### src/rtl/run_gen_pkg.sv
// Shared definitions for the run_gen block.
//   rg_state_t : FSM state encoding (IDLE / FILL / SHIFT)
//   RG_W       : default output word width
package run_gen_pkg;

    typedef enum logic [1:0] {
        RG_IDLE  = 2'd0,
        RG_FILL  = 2'd1,
        RG_SHIFT = 2'd2
    } rg_state_t;

    localparam int RG_W = 32;

endpackage

### src/rtl/rg_downcnt.sv
// Loadable down-counter used for the run-length and position counts.
// Ports:
//   clk_i      : clock, state updates on the falling edge
//   rst_i      : synchronous active-high reset, clears the count
//   load_i     : load load_val_i (has priority over dec_i)
//   load_val_i : value to load
//   dec_i      : decrement by one; a count of zero stays at zero
//   q_o        : current count
//   is_one_o   : count equals one (last step of the owning state)
module rg_downcnt #(
    parameter int N = 4
) (
    input  logic         clk_i,
    input  logic         rst_i,
    input  logic         load_i,
    input  logic [N-1:0] load_val_i,
    input  logic         dec_i,
    output logic [N-1:0] q_o,
    output logic         is_one_o
);

    logic [N-1:0] cnt_q;
    logic [N-1:0] cnt_d;

    always_comb begin
        cnt_d = cnt_q;
        if (load_i) begin
            cnt_d = load_val_i;
        end else if (dec_i && (cnt_q != '0)) begin
            // Guarded so the count can never wrap below zero.
            cnt_d = cnt_q - N'(1);
        end
    end

    always_ff @(negedge clk_i) begin
        if (rst_i) begin
            cnt_q <= '0;
        end else begin
            cnt_q <= cnt_d;
        end
    end

    assign q_o      = cnt_q;
    assign is_one_o = (cnt_q == N'(1));

endmodule

### src/rtl/run_gen.sv
// Serial run generator: builds a W-bit word holding a single run of
// min(len, W) ones whose LSB sits at bit pos, one shift per clock.
// Ones pushed past bit W-1 are dropped, so the visible run is
// min(len, W-pos) bits long.
// Handshake: start_i is a request sampled on every falling edge and always
// wins (it restarts generation from any state); rdy_o is high exactly
// while idle, and y_o is the finished word whenever rdy_o is high.
// Ports:
//   clk_i   : clock, all state changes on the falling edge
//   rst_i   : synchronous active-high reset, priority over start_i
//   start_i : capture len_i/pos_i and begin generation
//   len_i   : run length, values above W saturate to W
//   pos_i   : bit index of the run LSB
//   rdy_o   : idle / result valid
//   y_o     : generated word (registered, held while idle)
//   state_o : current FSM state, for debug
module run_gen
    import run_gen_pkg::*;
#(
    parameter int W  = RG_W,
    parameter int LW = $clog2(W) + 1,
    parameter int PW = $clog2(W)
) (
    input  logic          clk_i,
    input  logic          rst_i,
    input  logic          start_i,
    input  logic [LW-1:0] len_i,
    input  logic [PW-1:0] pos_i,
    output logic          rdy_o,
    output logic [W-1:0]  y_o,
    output rg_state_t     state_o
);

    rg_state_t     state_q, state_d;
    logic [W-1:0]  y_q, y_d;
    logic [LW-1:0] len_sat;
    logic [LW-1:0] lcnt_q;
    logic [PW-1:0] pcnt_q;
    logic          lcnt_one, pcnt_one;
    logic          l_dec, p_dec;

    assign len_sat = (len_i > LW'(W)) ? LW'(W) : len_i;

    rg_downcnt #(.N(LW)) u_lcnt (
        .clk_i      (clk_i),
        .rst_i      (rst_i),
        .load_i     (start_i),
        .load_val_i (len_sat),
        .dec_i      (l_dec),
        .q_o        (lcnt_q),
        .is_one_o   (lcnt_one)
    );

    rg_downcnt #(.N(PW)) u_pcnt (
        .clk_i      (clk_i),
        .rst_i      (rst_i),
        .load_i     (start_i),
        .load_val_i (pos_i),
        .dec_i      (p_dec),
        .q_o        (pcnt_q),
        .is_one_o   (pcnt_one)
    );

    always_comb begin
        state_d = state_q;
        y_d     = y_q;
        l_dec   = 1'b0;
        p_dec   = 1'b0;
        if (start_i) begin
            y_d     = '0;
            // A zero-length request never leaves IDLE.
            state_d = (len_sat != '0) ? RG_FILL : RG_IDLE;
        end else begin
            case (state_q)
                RG_FILL: begin
                    y_d   = {y_q[W-2:0], 1'b1};
                    l_dec = 1'b1;
                    if (lcnt_one) begin
                        state_d = (pcnt_q != '0) ? RG_SHIFT : RG_IDLE;
                    end
                end
                RG_SHIFT: begin
                    y_d   = {y_q[W-2:0], 1'b0};
                    p_dec = 1'b1;
                    if (pcnt_one) begin
                        state_d = RG_IDLE;
                    end
                end
                default: begin
                    state_d = RG_IDLE;
                end
            endcase
        end
    end

    always_ff @(negedge clk_i) begin
        if (rst_i) begin
            state_q <= RG_IDLE;
            y_q     <= '0;
        end else begin
            state_q <= state_d;
            y_q     <= y_d;
        end
    end

    assign rdy_o   = (state_q == RG_IDLE);
    assign y_o     = y_q;
    assign state_o = state_q;

    // lcnt_q is only consumed through is_one; keep it visibly used.
    logic unused_lcnt;
    assign unused_lcnt = ^lcnt_q;

endmodule

### config.mk
export PLATFORM = asap7
export DESIGN_NAME = run_gen
export DESIGN_NICKNAME = d
export VERILOG_FILES = /design/src/rtl/run_gen_pkg.sv /design/src/rtl/rg_downcnt.sv /design/src/rtl/run_gen.sv
export SDC_FILE = /design/constraint.sdc
export NUM_CORES = 1
export LEC_CHECK = 0
export ABC_AREA = 1
export ABC_CLOCK_PERIOD_IN_PS = 225
export BUFFER_PORTS_ARGS = -buffer_cell BUFx2_ASAP7_75t_R
export CAP_MARGIN = 15
export CORE_ASPECT_RATIO = 0.9
export CORE_MARGIN = 0.75
export CORE_UTILIZATION = 50
export CORNER = TC
export DETAILED_ROUTE_END_ITERATION = 12
export PLACE_DENSITY = 0.74
export SLEW_MARGIN = 0
export SYNTH_ARGS = -nofsm -noshare
export SYNTH_HDL_FRONTEND = slang
export SYNTH_SLANG_ARGS = --single-unit
### constraint.sdc
# times in ps, capacitances in fF
create_clock -name clk_i -period 225 [get_ports clk_i]
set_input_delay 33.75 -clock clk_i [delete_from_list [all_inputs] [get_ports clk_i]]
set_output_delay 33.75 -clock clk_i [all_outputs]
set_load 10 [all_outputs]
### After elaboration in Yosys (flattened, before gate mapping)

Cells that the tools add are included.

| word-level totals | value |
|---|---|
| input port bits | 14 |
| bits in latches | 0 |
| RAM bits | 0 |
| memories kept | 0 |
| bits in read-only memories | 0 |
| register bits | 45 |
| output and inout port bits | 35 |
| word-level logic and storage cells | 40 |

| operators by class | value |
|---|---|
| equal/unequal tests | 6 |
| bitwise operators | 0 |
| $add $sub $neg | 2 |
| shift operators | 0 |
| divide/modulo/power cells | 0 |
| magnitude comparators | 1 |
| multipliers | 0 |
| multiplexer cells | 16 |
| reductions and logical operators | 11 |

Operator list:

| cell | number |
|---|---|
| one-hot mux 32 bit (2 select lines) | 1 |
| two-way mux 6 bit | 3 |
| nonzero test 6 bit | 2 |
| two-way mux 5 bit | 2 |
| two-way mux 2 bit | 4 |
| == test 6 x 1 -> 1 bit, second input constant | 1 |
| greater-than comparator 6 bit, second input constant | 1 |
| != test 3 bit, second input constant | 2 |
| nonzero test 2 bit | 3 |
| subtractor 6 x 1 -> 6 bit, second input constant | 1 |
| == test 5 x 1 -> 1 bit, second input constant | 1 |
| two-way mux 1 bit | 5 |
| nonzero test 5 bit | 1 |
| subtractor 5 x 1 -> 5 bit, second input constant | 1 |
| one-hot mux 2 bit (2 select lines) | 1 |
| == test 2 x 1 -> 1 bit, second input constant | 1 |
| == test 2 bit, second input constant | 1 |
| logical AND 1 bit | 2 |
| zero test 2 bit | 1 |
| AND reduction 2 bit | 1 |
| OR reduction 2 bit | 1 |

### Depth between registers and ports, before layout

Gate-level depths: netlist (run 1).

| logic depth | value |
|---|---|
| word-level depth | 6 |
| depth in mapped cells | 7 |
| depth with buffers taken out | 7 |

### By module

A second synthesis (run 1) with hierarchy kept.

| unflattened totals | value |
|---|---|
| cell total of the unflattened synthesis | 288 |
| area total of the unflattened synthesis | 38.185 µm² |

By module, submodules not included:

| module | area an instance (µm²) | cells an instance | sequential area each (µm²) | instances |
|---|---|---|---|---|
| run_gen | 24.334 | 174 | 9.914 | 1 |
| rg_downcnt (u_lcnt) | 7.465 | 64 | 1.750 | 1 |
| rg_downcnt (u_pcnt) | 6.386 | 50 | 1.458 | 1 |

==> results of run 1 <==
[layout make-up]
cell class / instances / share of cell area
clock buffer: 7 / 0.01686
timing repair inverter: 3 / 0.006959
clock inverter: 1 / 0.001338
timing repair buffer: 152 / 0.3148
sequential: 45 / 0.2417
tap: 56 / 0.02998
inverter: 52 / 0.07521
multi-input combinational: 156 / 0.3132
[worst max-delay path, delay by kind of cell, from the launching register on]
kind / cells / cell delay (ps)
buffers and inverters: 1 / 19
flip-flops: 1 / 84
AND/OR/NAND/NOR: 1 / 30
[repair_timing]
action,CTS,global route
setup buffers,20,20
hold buffers,0,0
gates cloned,5,0
gates resized for setup,138,7
setup endpoints to repair,79,78
pin swaps,9,13
[stage by stage]
| stage | total power [mW] | hold WS [ps] |
|---|---|---|
| after global placement | 0.4897 | 72.96 |
| after floorplan | 0.4439 | 62.24 |
| final | 0.7053 | 76.67 |
| after detailed placement | 0.4913 | 72.80 |
| after global routing | 0.7194 | 80.53 |
| after CTS | 0.6910 | 76.28 |
[power breakdown]
group	switching, mW	internal [mW]	leakage [nW]	total (mW)
Clock	0.0852	0.0767	1.27	0.162
Sequential	0.0140	0.254	10.2	0.268
Combinational	0.140	0.136	55.8	0.275
[kinds of logic (layout without fill, tap and decap cells)]
group	Yosys count	in the layout	synth area share
flip-flops	45	45	0.3901
XOR/XNOR	4	4	0.01907
AO/OA/AOI/OAI	100	100	0.3186
AND/OR/NAND/NOR	52	52	0.1582
buffers and inverters	64	215	0.1140
[synthesized netlist by cell type (3+ instances only)]
cell      instances
AOI21x1          14
NAND2x2           5
DFFLQNx1         45
AO21x1            3
INVx1            48
XOR2x2            3
NAND2x1          14
BUFx3             4
INVx4             3
OAI21x1          15
BUFx2             3
AND2x2            5
NOR2x2            3
NOR2x1           14
BUFx6f            4
OA21x2           63
[layer usage]
layer  global-route usage  up-vias  wire length (um)
M1                      -     1145                 -
M2                 0.2047     1563               300
M3                 0.2212      165               425
M4                0.02566       30                65
M5                0.01851        0                14
M6                      0        0                 0
M7                      0        -                 0
[worst paths after layout]
kind                                               from  cells past startpoint                  end
worst max-delay path            state_o[0]$_SDFFE_NP0P_                      2                rdy_o
worst min-delay path                y_o[1]$_SDFFE_NP0P_                      2  y_o[1]$_SDFFE_NP0P_
worst max register to register  state_o[0]$_SDFFE_NP0P_                      9  y_o[3]$_SDFFE_NP0P_
worst min register to register      y_o[1]$_SDFFE_NP0P_                      2  y_o[1]$_SDFFE_NP0P_
[flip-flops by register name, summed over array words and instances, names as in the netlist]
register,count
state_o,2
u_pcnt.q_o,5
y_o,32
u_lcnt.q_o,6
==> flow_summary.ini, run 1 <==
[status]
status = complete, but fails checks
violations = negative setup slack

[logic_synthesis]
synth_area_leaders = DFFLQNx1 (39%), OA21x2 (19%), INVx1 (6.2%)
synth.distinct_cells = 30
ys_dominant_reg_cell = DFFLQNx1
yosys.area.top_type = DFFLQNx1
seq_area_frac_synth = 0.3901
synth_fp_nets = 279
syn_inst = 265
async_flop_share = 0
ys_seq_elements = 45
synthesis.area_um2 = 33.64
yosysWarningCount = 1
synth_top_cell_area_share = 0.3901
avgSynthCellArea_um2 = 0.1269

[global_route]
gr-usage-all-layers = 0.09823
grt_max_degree = 15
grt_overflow = 0
grt_pass1_wl_um = 1196
grt_pass1_vias = 2697

[detailed_routing]
ant_nets = 0
wl_per_cell_um = 1.706
dr.pass1.iters = 3
drt-total-wl_um = 805
initialDrtViolationCount = 30
drc = 0
vias = 2903
vias_per_cell = 6.150

[cts]
clkLatencyLatePin_ps = 57
clk_pin_slew_worst_paths_ps = 39
cts_max_path_buffers = 2
tritoncts = built
htree_levels = 2
cts_root_buf = BUFx2
cts_sinks = 45
numCtsBuffers = 5

[final_layout]
nets = 429
final_cell_mix = BUFx3 (85), OA21x2 (63), BUFx6f (48)
fillCellCount = 229
final_util = 0.8392
drive_gt1_frac = 0.7043
final_common_cell = BUFx3
seqCellArea_um2 = 13.17
fin_area_um2 = 54.47
multi_input_area_um2 = 17.06
num_antenna_cells = 0
area_growth_pct = 61.94
final_cells = 472

[timing]
worst_pin_slew_ps = 66.08
setup_ws_ps = -113.2
hold_violations = 0
setup_viol = 77
slew_violations = 0
rsz0062_at_grt = true
fin_tns_setup_ps = -4287
slew_headroom = 0.7935
fin_skew_ps = 6.722

[power]
p_leak_nw = 67.26
power_density_nw_per_um2 = 12950
peakVddDrop_mv = 4.352

[floorplan]
die_w_um = 10.15
coreArea_um2 = 64.91
num_rows = 28
start_util = 0.5182
die_h_um = 9.281
dieArea_um2 = 94.16
io-pin-count = 49

[setup_path]
critical_path_arrival_ps = 304
crit_path_top_delay_cell = DFFLQNx2
path_max_fanout = 3
path_cells = AND2x4 -> BUFx12f
cp.required_ps = 191
endpoint_kind = primary output
critical_path.max_stage_delay_ps = 84
critPathLaunchType = flip-flop
reg2reg_slack_ps = -40
critical_path_class = reg -> out

[place]
dp_hpwl_um = 466.8
dpl_cell_area_um2 = 45.39
place_inst = 421
gp_congestion = 0.5560
pre_cts_ws_ps = -75.20
io_buffers = 48

[min_path]
hold_path_class = reg -> reg

[run]
max-cap-violations = 0
Note: power is estimated with default switching activity, not from simulation.
==> run 2: changes to the inputs <==
--- a/config.mk
+++ b/config.mk
@@ -7,15 +7,14 @@
 export LEC_CHECK = 0
 export ABC_AREA = 1
 export ABC_CLOCK_PERIOD_IN_PS = 225
-export BUFFER_PORTS_ARGS = -buffer_cell BUFx2_ASAP7_75t_R
 export CAP_MARGIN = 15
 export CORE_ASPECT_RATIO = 0.9
 export CORE_MARGIN = 0.75
 export CORE_UTILIZATION = 50
 export CORNER = TC
 export DETAILED_ROUTE_END_ITERATION = 12
-export PLACE_DENSITY = 0.74
-export SLEW_MARGIN = 0
+export DONT_BUFFER_PORTS = 1
+export PLACE_DENSITY = 0.68
 export SYNTH_ARGS = -nofsm -noshare
 export SYNTH_HDL_FRONTEND = slang
 export SYNTH_SLANG_ARGS = --single-unit
==> flow_summary.ini, run 2 (same netlist as run 1, synthesis figures left out) <==
[cts]
htree_levels = 2
numCtsBuffers = 5
cts_sinks = 45
tritoncts = built
cts_max_path_buffers = 2
clk_pin_slew_worst_paths_ps = 36
cts_root_buf = BUFx2
clkLatencyLatePin_ps = 55

[timing]
setup_ws_ps = -96.53
rsz0062_at_grt = true
worst_pin_slew_ps = 66.45
setup_viol = 74
slew_violations = 0
fin_skew_ps = 4.795
fin_tns_setup_ps = -3316
slew_headroom = 0.7924
hold_violations = 0

[floorplan]
num_rows = 28
start_util = 0.5182
io-pin-count = 49
coreArea_um2 = 64.91
die_w_um = 10.15
die_h_um = 9.281
dieArea_um2 = 94.16

[global_route]
gr-usage-m3 = 0.1607
grt_pass1_wl_um = 961
gr-usage-all-layers = 0.07899
grt_max_degree = 15
m4_usage = 0.03319
grt_pass1_vias = 2290
busiest_layer = M2
grt_overflow = 0
grtUsagem2 = 0.1717

[setup_path]
reg2reg_to = y_o[26]$_SDFFE_NP0P_
critical_path.max_stage_delay_ps = 82
critical_path_class = reg -> out
cp.required_ps = 191
r2r_start = state_o[0]$_SDFFE_NP0P_
critical_path_arrival_ps = 288
path_delay_family = flip-flops
critPathLaunchType = flip-flop
critPathLaunch = state_o[1]$_SDFFE_NP0P_
reg2reg_slack_ps = -25
path_max_fanout = 3
endpoint_kind = primary output
path_cells = AND2x4
cp_num_buf_inv = 0
worstRegToRegCells = 7
crit_path_top_delay_cell = DFFLQNx2

[power]
p_leak_nw = 43.72
power.total_mw = 0.5866
power_density_nw_per_um2 = 13660
peakVddDrop_mv = 3.788

[min_path]
holdPathStages = 1
hp-start = rst_i
hold_path_class = in -> reg
hold_end = u_lcnt.q_o[5]$_SDFFE_NP0P_

[detailed_routing]
initialDrtViolationCount = 18
vias = 2255
dr.pass1.iters = 2
wl_per_cell_um = 1.511
drt-total-wl_um = 574
ant_nets = 0
vias_per_cell = 5.934
drc = 0

[place]
dp_hpwl_um = 434
pre_cts_ws_ps = -29.41
place_inst = 365
dpl_cell_area_um2 = 41.13
gp_congestion = 0.5240
io_buffers = 0

[final_layout]
final_common_cell = OA21x2
fin_area_um2 = 42.95
drive_gt1_frac = 0.6173
area_growth_pct = 27.70
num_antenna_cells = 0
final_cell_mix = OA21x2 (63), BUFx3 (48), DFFLQNx1 (43)
final_cells = 380
nets = 337
largest_reg_flops = 32

[status]
status = complete, but fails checks
violations = negative setup slack

[run]
max-cap-violations = 0
## run 2: changes by cell type in the layout (fill, tap and decap cells not counted)
cell,change
AND2x4,+1
BUFx12f,-6
BUFx2,-11
BUFx24,-1
BUFx3,-37
BUFx4f,-1
BUFx6f,-37
DFFLQNx1,+1
DFFLQNx2,-1
INVx5,+2
INVx8,-2
## run 2: timing repair
item	in CTS	in global routing
hold buffers	0	0
gates resized for setup	18	1
gates cloned	6	0
setup buffers	1	0
pin swaps	15	14
setup endpoints to repair	75	77
## run 2: area by class of cell
class / instances / area, um2
Tap cell: 56 / 1.633
Sequential cell: 45 / 13.15
Inverter: 52 / 4.097
Fill cell: 359 / 21.96
Multi-Input combinational cell: 157 / 17.20
Timing Repair Buffer: 60 / 6.065
Clock inverter: 2 / 0.1750
Timing Repair inverter: 2 / 0.1895
Clock buffer: 6 / 0.4374
## run 2: worst max-delay path by stage
stage          depth (start not counted)  slack (ps)    end
4_1_cts                                1         -97  rdy_o
6_report                               1         -97  rdy_o
5_1_grt                                1        -102  rdy_o
2_1_floorplan                          1         -33  rdy_o
3_5_place_dp                           1         -29  rdy_o
3_3_place_gp                           1         -28  rdy_o
## run 2: metal layers
| metal | wire (um) | share of wire |
|---|---|---|
| M2 | 225 | 0.39 |
| M3 | 273 | 0.48 |
| M4 | 56 | 0.098 |
| M5 | 19 | 0.033 |
| M6 | 0 | 0 |
| M7 | 0 | 0 |
## run 2: where the power goes
| part | switching (mW) | internal (mW) |
|---|---|---|
| sequential | 0.0130 | 0.254 |
| clock | 0.0811 | 0.0320 |
| combinational | 0.118 | 0.0883 |
| total | 0.212 | 0.374 |
## run 2: stage by stage
step | hold WS (ps) | util
after floorplan | 62.24 | -
after global placement | 75.39 | 0.6336
after detailed placement | 75.86 | 0.6336
after CTS | 74.50 | 0.6613
after global routing | 71.53 | 0.6617
final | 75.82 | 0.6617
==> run 3: changes to the inputs <==
--- a/config.mk
+++ b/config.mk
@@ -15,6 +15,7 @@
 export DETAILED_ROUTE_END_ITERATION = 12
 export DONT_BUFFER_PORTS = 1
 export PLACE_DENSITY = 0.68
+export REMOVE_ABC_BUFFERS = 1
 export SYNTH_ARGS = -nofsm -noshare
 export SYNTH_HDL_FRONTEND = slang
 export SYNTH_SLANG_ARGS = --single-unit
==> flow_summary.ini, run 3 (same netlist as run 1, synthesis figures left out) <==
[detailed_routing]
vias = 2526
wl_per_cell_um = 1.576
dr.pass1.iters = 2
ant_nets = 0
drt-total-wl_um = 657
drc = 0
initialDrtViolationCount = 13
vias_per_cell = 6.058

[timing]
slew_headroom = 0.7799
slew_violations = 0
fin_skew_ps = 4.543
setup_ws_ps = -89.89
rsz0062_at_grt = true
hold_ws_ps = 74.64
setup_viol = 79
worst_pin_slew_ps = 70.43
hold_violations = 0

[min_path]
hold_path_class = reg -> reg
hp-start = y_o[16]$_SDFFE_NP0P_
holdPathStages = 2

[global_route]
gr-usage-all-layers = 0.08755
grt_overflow = 0
m4_usage = 0.03097
gr-usage-m3 = 0.1729
busiest_layer = M2
grt_pass1_wl_um = 1057
grt_max_degree = 20
grt_pass1_vias = 2389
grtUsagem2 = 0.1975

[final_layout]
area_growth_pct = 40.44
final_common_cell = OA21x2
final_util = 0.7278
nets = 375
largest_reg_flops = 32
drive_gt1_frac = 0.5706
num_antenna_cells = 0
final_cells = 417
final_cell_mix = OA21x2 (63), BUFx6f (50), DFFLQNx1 (45)
fin_area_um2 = 47.24

[floorplan]
coreArea_um2 = 64.91
die_h_um = 9.281
io-pin-count = 49
dieArea_um2 = 94.16
num_rows = 28
start_util = 0.5182
die_w_um = 10.15

[setup_path]
worstRegToRegCells = 9
critical_path.max_stage_delay_ps = 70
r2r_start = state_o[0]$_SDFFE_NP0P_
critPathLaunchType = flip-flop
crit_path_top_delay_cell = DFFLQNx1
cp.required_ps = 191
critPathLaunch = state_o[1]$_SDFFE_NP0P_
endpoint_kind = primary output
critical_path_class = reg -> out
path_cells = BUFx3 -> INVx5
path_max_fanout = 3
path_delay_family = flip-flops
critical_path_arrival_ps = 281
cp_num_buf_inv = 2
cp_num_cells = 2

[place]
dpl_cell_area_um2 = 42.92
place_inst = 386
dp_hpwl_um = 454.4
io_buffers = 0
gp_congestion = 0.5662

[cts]
htree_levels = 2
cts_sinks = 45
clk_pin_slew_worst_paths_ps = 37
tritoncts = built
cts_root_buf = BUFx2
postCtsHoldBufs = 0
clkLatencyLatePin_ps = 55
cts_max_path_buffers = 2
numCtsBuffers = 5

[run]
max-cap-violations = 0

[power]
p_leak_nw = 54.40
power.total_mw = 0.6148
power_density_nw_per_um2 = 13020
peakVddDrop_mv = 4.184

[status]
status = complete, but fails checks
violations = negative setup slack
-- run 3: final timing paths --
path | to | slack [ps]
max | state_o[1] | -90
min | y_o[16]$_SDFFE_NP0P_ | 75
min reg2reg | y_o[16]$_SDFFE_NP0P_ | 75
max reg2reg | u_pcnt.q_o[0]$_SDFFE_NP0P_ | -34
-- run 3: cell type report --
type | count | area [um2]
inverter | 52 | 2.668
clock inverter | 2 | 0.1895
fill | 352 | 17.67
timing repair inverter | 3 | 0.3499
tap | 56 | 1.633
clock buffer | 5 | 0.3645
sequential | 45 | 13.12
timing repair buffer | 97 | 11.94
multi-input combinational | 157 | 16.97
-- run 3: power by group --
| group | total, mW | switching (mW) | leakage (nW) | internal, mW |
|---|---|---|---|---|
| sequential | 0.263 | 0.00906 | 10.0 | 0.254 |
| clock | 0.109 | 0.0811 | 0.571 | 0.0281 |
| combinational | 0.243 | 0.129 | 43.8 | 0.114 |
| total | 0.615 | 0.219 | 54.4 | 0.395 |
-- run 3: routing by layer --
metal	routed length [um]	part of all wire	vias up
M1	-	-	1037
M2	255	0.39	1331
M3	309	0.47	118
M4	62	0.094	40
M5	29	0.044	0
M6	0	0	0
M7	0	0	-
-- run 3: what timing repair did --
item	4_1_cts	5_1_grt
pin swaps	22	25
setup endpoints to repair	77	79
cloned	8	0
resized for setup	31	17
setup buffers	10	6
-- run 3: per-stage QoR --
stage / TNS (ps) / setup WS [ps]
floorplan: -3665 / -107.3
global placement: -1500 / -36.30
detailed placement: -1566 / -39.70
CTS: -3734 / -91.32
global route: -4565 / -96.93
finish: -3941 / -89.89
-- run 3: worst register-to-register path: cells and delay by family (launching register included) --
kind / cells / stage delay (ps)
AO/OA/AOI/OAI: 2 / 26
XOR/XNOR: 1 / 33
buffers and inverters: 5 / 109
flip-flops: 1 / 66
AND/OR/NAND/NOR: 1 / 14
